[config.mk]
export PLATFORM = ihp-sg13g2
export DESIGN_NAME = interval_sequencer
export DESIGN_NICKNAME = d
export VERILOG_FILES = /design/src/rtl/interval_sequencer_pkg.sv /design/src/rtl/interval_sequencer_tick_prescaler.sv /design/src/rtl/interval_sequencer.sv
export SDC_FILE = /design/constraint.sdc
export NUM_CORES = 1
export LEC_CHECK = 0
export BUFFER_PORTS_ARGS = -buffer_cell sg13g2_buf_2
export CORE_MARGIN = 22
export CORE_UTILIZATION = 35
export CTS_CLUSTER_DIAMETER = 30
export DETAILED_ROUTE_END_ITERATION = 16
export HOLD_SLACK_MARGIN = 0.08
export PLACE_DENSITY = 0.55
export SYNTH_ARGS = -nofsm -noshare
export SYNTH_HDL_FRONTEND = slang
export SYNTH_HIERARCHICAL = 1
export SYNTH_SLANG_ARGS = --single-unit
[constraint.sdc]
create_clock -name clk -period 2.7 [get_ports clk]
set_clock_uncertainty 0.15 [all_clocks]
set_input_delay 0.405 -clock clk [delete_from_list [all_inputs] [get_ports clk]]
set_output_delay 0.405 -clock clk [all_outputs]
set_load 0.02 [all_outputs]
[src/rtl/interval_sequencer_pkg.sv]
// ---------------------------------------------------------------------------
// interval_sequencer_pkg
// Shared definitions for the interval sequencer and its prescaler.
// Holds the 2-bit FSM state encoding used by interval_sequencer:
//   IDLE=0, RUN=1, PAUSED=2, DONE=3
// No ports (package only).
// ---------------------------------------------------------------------------
package interval_sequencer_pkg;

  localparam int STATE_BITS = 2;

  // The numeric values are fixed so that anything decoding the state
  // register (debug taps, waveform viewers) sees a stable encoding.
  typedef enum logic [STATE_BITS-1:0] {
    IDLE   = 2'd0,
    RUN    = 2'd1,
    PAUSED = 2'd2,
    DONE   = 2'd3
  } seqState_t;

endpackage : interval_sequencer_pkg

[src/rtl/interval_sequencer_tick_prescaler.sv]
// ---------------------------------------------------------------------------
// tick_prescaler
// Free-running modulo-PRESCALE counter that advances only while enabled and
// emits a carry-out on the cycle it would wrap.
// Ports:
//   clk  - clock, all state changes on the rising edge
//   rst  - synchronous active-high reset, clears the count
//   en   - count enable
//   clr  - synchronous clear, wins over en
//   co   - combinational carry-out: en high and count at PRESCALE-1
// Parameters:
//   PRESCALE - modulus (>= 2)
//   PS_BITS  - counter width, 2^PS_BITS >= PRESCALE
// ---------------------------------------------------------------------------
import interval_sequencer_pkg::*;

module tick_prescaler #(
  parameter int PRESCALE = 16,
  parameter int PS_BITS  = 4
) (
  input  logic clk,
  input  logic rst,
  input  logic en,
  input  logic clr,
  output logic co
);

  localparam logic [PS_BITS-1:0] LAST_COUNT = PS_BITS'(PRESCALE - 1);

  logic [PS_BITS-1:0] r_count;
  logic               w_atLast;

  // The carry-out is combinational so the owner sees the tick in the same
  // cycle the counter sits on its last value, and a disabled counter can
  // never produce a tick even when parked on the last value.
  always_comb begin
    w_atLast = (r_count == LAST_COUNT);
    co       = en && w_atLast;
  end

  // Counter register: reset, then clear, then enabled count with wrap.
  // Clear outranks enable so a restart always begins from a full period.
  always_ff @(posedge clk) begin
    if (rst) begin
      r_count <= '0;
    end else if (clr) begin
      r_count <= '0;
    end else if (en) begin
      if (w_atLast) begin
        r_count <= '0;
      end else begin
        r_count <= r_count + PS_BITS'(1);
      end
    end
  end

endmodule : tick_prescaler

[src/rtl/interval_sequencer.sv]
// ---------------------------------------------------------------------------
// interval_sequencer
// Times an interval of 'period' prescaler ticks. A start in IDLE loads the
// tick count and runs until it reaches zero, then pulses done for one cycle.
// The interval can be frozen with pause or abandoned with stop.
// Ports:
//   clk       - clock, all state changes on the rising edge
//   rst       - synchronous active-high reset, highest priority
//   start     - begin an interval (accepted only in IDLE)
//   stop      - abort the current interval, no done
//   pause     - level, freezes prescaler and count while high
//   period    - tick count, captured only when start is accepted
//   busy      - high in RUN or PAUSED
//   done      - one-cycle pulse on normal completion
//   tick      - one-cycle pulse per completed prescaler period
//   remaining - ticks still to go
// Parameters:
//   PRESCALE - prescaler modulus (>= 2)
//   PS_BITS  - prescaler width, 2^PS_BITS >= PRESCALE
//   CNT_BITS - width of period / remaining
// ---------------------------------------------------------------------------
import interval_sequencer_pkg::*;

module interval_sequencer #(
  parameter int PRESCALE = 16,
  parameter int PS_BITS  = 4,
  parameter int CNT_BITS = 8
) (
  input  logic                clk,
  input  logic                rst,
  input  logic                start,
  input  logic                stop,
  input  logic                pause,
  input  logic [CNT_BITS-1:0] period,
  output logic                busy,
  output logic                done,
  output logic                tick,
  output logic [CNT_BITS-1:0] remaining
);

  seqState_t           r_state;
  seqState_t           w_nextState;
  logic [CNT_BITS-1:0] r_remaining;
  logic                w_psEn;
  logic                w_psClr;
  logic                w_tick;
  logic                w_active;
  logic                w_accept;
  logic                w_abort;

  // Prescaler instance; its carry-out is the interval tick.
  tick_prescaler #(
    .PRESCALE (PRESCALE),
    .PS_BITS  (PS_BITS)
  ) u_prescaler (
    .clk (clk),
    .rst (rst),
    .en  (w_psEn),
    .clr (w_psClr),
    .co  (w_tick)
  );

  // Control decode. The prescaler only runs in RUN with neither stop nor
  // pause present, which is what gives stop and pause priority over a tick
  // landing in the same cycle. It is cleared on an accepted start (so the
  // first RUN cycle sees count 0) and on an abort (so nothing carries over).
  always_comb begin
    w_active = (r_state == RUN) || (r_state == PAUSED);
    w_accept = (r_state == IDLE) && start;
    w_abort  = w_active && stop;
    w_psEn   = (r_state == RUN) && !stop && !pause;
    w_psClr  = w_accept || w_abort;
  end

  // Next-state logic. Priority inside RUN is stop, then pause, then the
  // final tick. DONE is a single-cycle state that ignores all inputs.
  always_comb begin
    w_nextState = r_state;
    case (r_state)
      IDLE: begin
        if (start) begin
          w_nextState = (period != '0) ? RUN : DONE;
        end
      end
      RUN: begin
        if (stop) begin
          w_nextState = IDLE;
        end else if (pause) begin
          w_nextState = PAUSED;
        end else if (w_tick && (r_remaining == CNT_BITS'(1))) begin
          w_nextState = DONE;
        end
      end
      PAUSED: begin
        if (stop) begin
          w_nextState = IDLE;
        end else if (!pause) begin
          w_nextState = RUN;
        end
      end
      DONE: begin
        w_nextState = IDLE;
      end
      default: begin
        w_nextState = IDLE;
      end
    endcase
  end

  // State register.
  always_ff @(posedge clk) begin
    if (rst) begin
      r_state <= IDLE;
    end else begin
      r_state <= w_nextState;
    end
  end

  // Remaining-tick counter. period is captured only on an accepted start;
  // a zero period loads zero and goes straight to DONE. Ticks only occur in
  // RUN where remaining is at least 1, but the decrement is still guarded
  // so the count can never wrap below zero.
  always_ff @(posedge clk) begin
    if (rst) begin
      r_remaining <= '0;
    end else if (w_accept) begin
      r_remaining <= period;
    end else if (w_abort) begin
      r_remaining <= '0;
    end else if (w_tick && (r_remaining != '0)) begin
      r_remaining <= r_remaining - CNT_BITS'(1);
    end
  end

  // Outputs decoded from registered state, plus the combinational tick.
  always_comb begin
    busy      = w_active;
    done      = (r_state == DONE);
    tick      = w_tick;
    remaining = r_remaining;
  end

endmodule : interval_sequencer

[ihp-sg13g2_excerpts/config.mk]
# Some lines of ihp-sg13g2/config.mk
# A value set with ?= is a default, which the design's own settings replace.
export DONT_USE_CELLS += \
sg13g2_lgcp_1 \
sg13g2_sighold \
sg13g2_slgcp_1 \
sg13g2_dfrbp_2
export CORE_MARGIN ?= 17.5
export PLACE_DENSITY ?= 0.65
export MIN_ROUTING_LAYER    ?= Metal2
export MAX_ROUTING_LAYER    ?= Metal5
[ihp-sg13g2_excerpts/tech.lef]
# Some lines of ihp-sg13g2/lef/sg13g2_tech.lef
LAYER Metal1
  TYPE ROUTING ;
  DIRECTION HORIZONTAL ;
  PITCH 0.42 ;
  WIDTH 0.16 ;
END Metal1
LAYER Metal2
  TYPE ROUTING ;
  DIRECTION VERTICAL ;
  PITCH 0.48 ;
  WIDTH 0.20 ;
END Metal2
LAYER Metal3
  TYPE ROUTING ;
  DIRECTION HORIZONTAL ;
  PITCH 0.42 ;
  WIDTH 0.20 ;
END Metal3
LAYER Metal4
  TYPE ROUTING ;
  DIRECTION VERTICAL ;
  PITCH 0.48 ;
  WIDTH 0.20 ;
END Metal4
LAYER Metal5
  TYPE ROUTING ;
  DIRECTION HORIZONTAL ;
  PITCH 0.42 ;
  WIDTH 0.20 ;
END Metal5
# Some lines of ihp-sg13g2/lef/sg13g2_stdcell.lef
SITE CoreSite
  CLASS CORE ;
  SIZE 0.48 BY 3.78 ;
END CoreSite
[ihp-sg13g2_excerpts/setRC.tcl]
# Some lines of ihp-sg13g2/setRC.tcl
# Resistance in kohm and capacitance in pF, per um of wire. Final timing uses extracted values instead.
set_layer_rc -layer Metal2 -resistance 2.53519E-03 -capacitance 1.69121E-04
set_layer_rc -layer Metal3 -resistance 1.54329E-03 -capacitance 1.82832E-04
set_layer_rc -layer Metal4 -resistance 6.31424E-04 -capacitance 1.66454E-04
set_layer_rc -layer Metal5 -resistance 6.84051E-04 -capacitance 8.57431E-05
set_wire_rc -signal -resistance 2.07259E-03 -capacitance 1.73072E-04
set_wire_rc -clock -resistance 2.48603E-03 -capacitance 1.44812E-04
[ihp-sg13g2_excerpts/cells.lib]
/* An excerpt, not the whole library; the values are those that the flow read. Cells: for some kinds
   of gate, the type with the most total area after synthesis. It also covers part of the worst
   setup path after layout. Delay tables are given for some arcs of that path. Further tables are
   examples, with their first few index points only. Everything else is left out. */
/* ihp-sg13g2/lib/sg13g2_stdcell_typ_1p20V_25C.lib */
library (sg13g2_stdcell_typ_1p20V_25C) {
  delay_model : table_lookup;
  capacitive_load_unit (1,pf);
  leakage_power_unit : "1pW";
  time_unit : "1ns";
  voltage_unit : "1V";
  nom_temperature : 25;
  nom_voltage : 1.2;
  operating_conditions (sg13g2_stdcell_typ_1p20V_25C) {
    process : 1;
    temperature : 25;
    voltage : 1.2;
  }
  lu_table_template (TIMING_DELAY_7x7ds1) {
    variable_1 : input_net_transition;
    variable_2 : total_output_net_capacitance;
  }
  power_lut_template (passive_POWER_7x1ds1) {
    variable_1 : input_transition_time;
  }
  cell (sg13g2_and2_1) {
    area : 9.072;
    pin (X) {
      direction : "output";
      function : "(A*B)";
      max_capacitance : 0.3;
      timing () {
        related_pin : "B";
        timing_sense : positive_unate;
        timing_type : combinational;
        cell_rise (TIMING_DELAY_7x7ds1) {
          index_1 ("0.0186, 0.0966, 0.174, 0.3294, 0.6408, 1.263, 2.5074");
          index_2 ("0.001, 0.0234, 0.039, 0.0648, 0.108, 0.18, 0.3");
          values ( \
            "0.0708644, 0.139707, 0.183297, 0.254913, 0.374553, 0.573992, 0.906072", \
            "0.101782, 0.171414, 0.21506, 0.286705, 0.406499, 0.60576, 0.938076", \
            "0.12286, 0.19369, 0.237393, 0.309169, 0.428788, 0.628273, 0.960245", \
            "0.153264, 0.226618, 0.270243, 0.341977, 0.461873, 0.661303, 0.993491", \
            "0.194895, 0.275986, 0.319144, 0.390797, 0.510158, 0.709518, 1.04161", \
            "0.249501, 0.343695, 0.388548, 0.460117, 0.57928, 0.778562, 1.11102", \
            "0.321032, 0.436225, 0.485923, 0.559083, 0.679413, 0.879465, 1.2122" \
          );
        }
      }
    }
    pin (A) {
      direction : "input";
      capacitance : 0.00254256;
    }
    pin (B) {
      direction : "input";
      capacitance : 0.00253612;
    }
  }
  cell (sg13g2_dfrbpq_1) {
    area : 48.9888;
    cell_leakage_power : 510.516;
    pin (Q) {
      direction : "output";
      function : "IQ";
      max_capacitance : 0.3;
    }
    pin (CLK) {
      direction : "input";
      capacitance : 0.00276968;
      internal_power () {
        rise_power (passive_POWER_7x1ds1) {
          index_1 ("0.0186, 0.0966, 0.174");
          values ( \
            "0.0110468, 0.0106605, 0.0106869" \
          );
        }
      }
    }
    pin (D) {
      direction : "input";
      capacitance : 0.00141962;
    }
    pin (RESET_B) {
      direction : "input";
      capacitance : 0.00508666;
    }
    ff (IQ,IQN) {
      clear : "RESET_B'";
      clocked_on : "CLK";
      next_state : "D";
    }
  }
  cell (sg13g2_mux2_1) {
    area : 18.144;
    cell_leakage_power : 246.339;
    pin (X) {
      direction : "output";
      function : "(!S*A0)+(S*A1)";
      max_capacitance : 0.3;
    }
    pin (A0) {
      direction : "input";
      capacitance : 0.00278055;
    }
    pin (A1) {
      direction : "input";
      capacitance : 0.00288461;
    }
    pin (S) {
      direction : "input";
      capacitance : 0.00505031;
    }
  }
  cell (sg13g2_nand2_1) {
    area : 7.2576;
    cell_leakage_power : 81.2456;
    pin (Y) {
      direction : "output";
      function : "!(A*B)";
      max_capacitance : 0.3;
    }
    pin (A) {
      direction : "input";
      capacitance : 0.00288593;
    }
    pin (B) {
      direction : "input";
      capacitance : 0.00297812;
    }
  }
  cell (sg13g2_o21ai_1) {
    area : 9.072;
    cell_leakage_power : 126.64;
    pin (Y) {
      direction : "output";
      function : "!((A1+A2)*B1)";
      max_capacitance : 0.3;
      timing () {
        related_pin : "A2";
        timing_sense : negative_unate;
        timing_type : combinational;
        cell_rise (TIMING_DELAY_7x7ds1) {
          index_1 ("0.0186, 0.0966, 0.174, 0.3294, 0.6408, 1.263, 2.5074");
          index_2 ("0.001, 0.0234, 0.039, 0.0648, 0.108, 0.18, 0.3");
          values ( \
            "0.0584838, 0.216364, 0.323736, 0.501108, 0.797254, 1.29094, 2.11355", \
            "0.0878974, 0.251992, 0.359716, 0.537206, 0.834034, 1.32767, 2.1505", \
            "0.108542, 0.286795, 0.394957, 0.572486, 0.869307, 1.3633, 2.186", \
            "0.138326, 0.351492, 0.466028, 0.646014, 0.942668, 1.43697, 2.25916", \
            "0.182284, 0.454787, 0.590403, 0.787454, 1.09313, 1.58775, 2.4096", \
            "0.246029, 0.602823, 0.773941, 1.01491, 1.36082, 1.8818, 2.7062", \
            "0.341258, 0.812032, 1.03885, 1.34698, 1.78162, 2.39048, 3.28783" \
          );
        }
      }
    }
    pin (A1) {
      direction : "input";
      capacitance : 0.00337155;
    }
    pin (A2) {
      direction : "input";
      capacitance : 0.0033406;
    }
    pin (B1) {
      direction : "input";
      capacitance : 0.00320963;
    }
  }
}
# --- Use of the excerpt's cells after synthesis ---
synth_cell_usage:
  columns: ["cell", "n", "total_area_um2"]
  rows:
  - ["dfrbpq_1", 14, 685.8]
  - ["nand2_1", 13, 94.3]
  - ["mux2_1", 5, 90.7]
  - ["o21ai_1", 8, 72.6]
  - ["and2_1", 4, 36.3]
  - ["types not in the excerpt (23)", 64, 664.0]
  - ["total", 108, 1643.8]

# --- Worst setup path after layout, arc by arc ---
# Loads are pin plus wire capacitance. Wire resistance can move a delay away from a plain table lookup.
layout_path_start:
  path_type: "input-to-reg"
  port_arrival_ns: 0.4050
layout_path_arcs:
  columns: ["cell", "pins", "edges", "wire_delay_in_ns", "in_slew_ns", "load_pF", "arc_delay_ns", "out_arrival_ns"]
  rows:
  - ["buf_2", "A->X", "fall->fall", 0.0001, 0.0001, 0.0170, 0.0738, 0.4788]
  - ["nor2_1", "B->Y", "fall->rise", 0.0001, 0.0373, 0.0106, 0.0992, 0.5781]
  - ["nand2_1", "B->Y", "rise->fall", 0.0001, 0.1044, 0.0082, 0.0958, 0.6740]
  - ["nor2_1", "B->Y", "fall->rise", 0.0001, 0.0809, 0.0225, 0.1905, 0.8645]
  - ["and4_1", "B->X", "rise->rise", 0.0003, 0.2020, 0.0105, 0.2232, 1.0880]
  - ["and2_1", "B->X", "rise->rise", 0.0001, 0.0677, 0.0105, 0.1196, 1.2078]
  - ["buf_1", "A->X", "rise->rise", 0.0001, 0.0546, 0.0314, 0.1531, 1.3609]
  - ["nand4_1", "A->Y", "rise->fall", 0.0006, 0.1338, 0.0117, 0.1841, 1.5456]
  - ["mux2_1", "S->X", "fall->fall", 0.0002, 0.1684, 0.0057, 0.1732, 1.7189]
  - ["o21ai_1", "A2->Y", "fall->rise", 0.0001, 0.0419, 0.0016, 0.0716, 1.7906]
layout_path_end:
  arrival_ns: 1.7906
  t_required_ns: 2.6046
  slack_ns: 0.8140

==> run_results.csv <==
group,metric,value,unit
critical_path,cp.arrival,1.79,ns
finish,drive_gt1_share,21.23,%
min_path,holdCritPathClass,"flop to flop",
critical_path,cp-start-kind,"primary input",
synthesis,ys_seq_elements,14,
run,maxCapViolations,0,
cts,cts_setup_buffers,0,
timing,hold-worst-slack,0.2064,ns
critical_path,crit_type,"primary input to flop",
timing,worst_pin_slew,0.4066,ns
finish,final_core_util,44.20,%
critical_path,endpoint_kind,"flop",
timing,drv_fanout,0,
critical_path,max_stage_delay,0.22,ns
synthesis,synthCells,108,
place,io_buffer_count,23,
timing,relSlewSlack,83.78,%
critical_path,worst-r2r-setup-slack,0.90,ns
cts,clock_sinks,14,
power_and_ir_drop,peakVddDrop,1.314,mV
power_and_ir_drop,p_leak,156.8,nW
die,io_pins,24,
finish,diodes,0,
die,die_h,112.5,um
timing,final.setup.tns,0,ns
critical_path,cpMostUsedCell,"nor2_1",
power_and_ir_drop,p_per_area,234.5,nW/um^2
route,drtIter0Drc,38,
critical_path,path_max_fanout,8,
cts,ctsResizeCount,0,
route,wl_per_cell,22.83,um
timing,fmax,0.5302,GHz
place,dp_cells,143,
synthesis,syn_area,1644,sq um
global_route,grt_pass1_vias,854,
cts,cts_buffers,3,
cts,clk_pin_slew,0.09,ns
timing,rsz0062_at_grt,"false",
die,rows,17,
cts,cts_max_level,1,
route,via_count,819,
synthesis,ys_seq_area_share,41.72,%
finish,layout_commonest_cell,"buf_2",
route,drt-total-wl,3.333,mm
finish,layout.cells.non_filler,146,
die,dieWidth,112.5,um
synthesis,avgSynthCellArea,15.22,sq um
die,start_util,37.53,%
synthesis,yosys.cell_types.count,28,
die,core_area,4380,sq um
critical_path,worstSetupStartpoint,"stop",
cts,holdBufCountCts,0,
timing,drv_slew,0,
timing,fin_crit_sh,69.85,%
die,tap_cells,0,
timing,post-route-min-period,1.886,ns
critical_path,slowest_stage,"and4_1",
global_route,grt_start_max_net_pins,9,
cts,clockRootBuffer,"buf_2",
synthesis,yosys_warnings,4,
cts,insertion_delay,0.18,ns
global_route,grt_pass1_wl,5.292,mm
finish,area_delta_synth_final,17.77,%
cts,clk_path_buf_depth,2,
finish,fin_nets,161,
place,globalplace.congestion,0.4821,
route,firstDrtPassIters,4,
die,dieArea,12660,sq um
route,via_per_inst,5.610,
route,drcViolationCount,0,
timing,setup_viol,0,
route,ant_nets,0,
cts,cts_tree,"built",
timing,hold_viol_final,0,
critical_path,reg2reg_from,"r_state[0]",
critical_path,r2r_cells,8,
global_route,antenna_found_initial,0,
finish,final_cell_mix,"buf_2 (26), dfrbpq_1 (14), tiehi (14)",
global_route,groute.usage.overall,3.878,%
run_status,status,"finished clean",
place,hpwl,2.751,mm
critical_path,path_cells,"buf_2 -> nor2_1 -> nand2_1 -> nor2_1 -> and4_1 -> and2_1 -> buf_1 -> nand4_1 -> mux2_1 -> o21ai_1",
critical_path,required,2.60,ns
global_route,gr-total-overflow,0,
critical_path,endpoint,"remaining[6]",
critical_path,reg2reg_to,"remaining[6]",
==> metal layers <==
layer   GRT usage [%]  vias up  wire, um
Metal1              -      448         -
Metal2          10.30      355      1829
Metal3          5.794       16      1465
Metal4              0        0        38
Metal5              0        -         0
==> worst max-delay path, delay by kind of cell <==
family,cells,cell delay (ns)
AND/OR/NAND/NOR,6,0.91
buffers and inverters,2,0.22
multiplexers,1,0.17
AO/OA/AOI/OAI,1,0.07
==> cells by family (layout without fill, tap and decap cells) <==
family                    Yosys count  in the layout  share of synthesized area [%]
AOI/OAI and AO/OA                  19             19                          11.92
other                               2             14                         0.8830
DFF                                14             14                          41.72
buffers and inverters              14             40                          6.954
and+or+nand+nor                    47             47                          26.16
xor gates and xnor gates            5              5                          4.415
muxes                               7              7                          7.947
==> flip-flops by register name, summed over array words and instances (netlist names) <==
| name | flops |
|---|---|
| r_state | 2 |
| remaining | 8 |
| u_prescaler/r_count | 4 |
==> how the worst min path moves through the flow <==
stage / from / end / cells after the start
2_1_floorplan: u_prescaler/r_count[3] / u_prescaler/r_count[3] / 2
3_3_place_gp: u_prescaler/r_count[3] / u_prescaler/r_count[3] / 2
3_5_place_dp: u_prescaler/r_count[2] / u_prescaler/r_count[2] / 2
4_1_cts: u_prescaler/r_count[2] / u_prescaler/r_count[2] / 2
5_1_grt: period[7] / remaining[7] / 3
6_report: u_prescaler/r_count[2] / u_prescaler/r_count[2] / 2
==> stage by stage <==
stage               total power, mW  instance area, sq um  setup slack (ns)
CTS                          0.4586                  1936            0.8146
finish                       0.4541                  1936            0.8140
global route                 0.4773                  1936            0.6772
floorplan                    0.3692                  1731            0.8496
global placement             0.3940                  1909            0.7117
detailed placement           0.3951                  1909            0.6177
==> cell type report <==
type	count	area, sq um
clock buffers	3	27.22
multi-input cells	78	829.2
flip-flops and latches	14	685.8
repair buffers	27	237.7
tie cells	14	101.6
fillers	291	2444
inverters	10	54.43
==> power breakdown <==
group	switching (mW)	internal, mW	total [mW]
registers	0.00983	0.294	0.304
clock network	0.0433	0.0225	0.0660
logic	0.0493	0.0347	0.0840
total	0.102	0.351	0.454
==> cells in the mapped netlist <==
cell type | number | area (sq um)
a21o_1 | 1 | 12.70
a21oi_1 | 5 | 45.36
a221oi_1 | 3 | 43.55
a22oi_1 | 2 | 21.70
and2_1 | 4 | 36.29
and4_1 | 1 | 14.52
buf_1 | 1 | 7.258
buf_4 | 2 | 29.03
buf_8 | 1 | 23.59
dfrbpq_1 | 14 | 685.8
inv_1 | 10 | 54.43
mux2_1 | 5 | 90.72
mux2_2 | 2 | 39.92
nand2_1 | 13 | 94.35
nand3_1 | 7 | 63.50
nand4_1 | 3 | 32.66
nor2_1 | 5 | 36.29
nor2_2 | 1 | 10.89
nor2b_1 | 1 | 9.072
nor3_1 | 4 | 36.29
nor4_1 | 3 | 32.66
nor4_2 | 1 | 21.77
o21ai_1 | 8 | 72.58
or2_1 | 3 | 27.22
or3_2 | 1 | 14.52
tiehi | 2 | 14.52
xnor2_1 | 2 | 29.03
xor2_1 | 3 | 43.55
No activity file was read; power rests on OpenSTA's default activity.
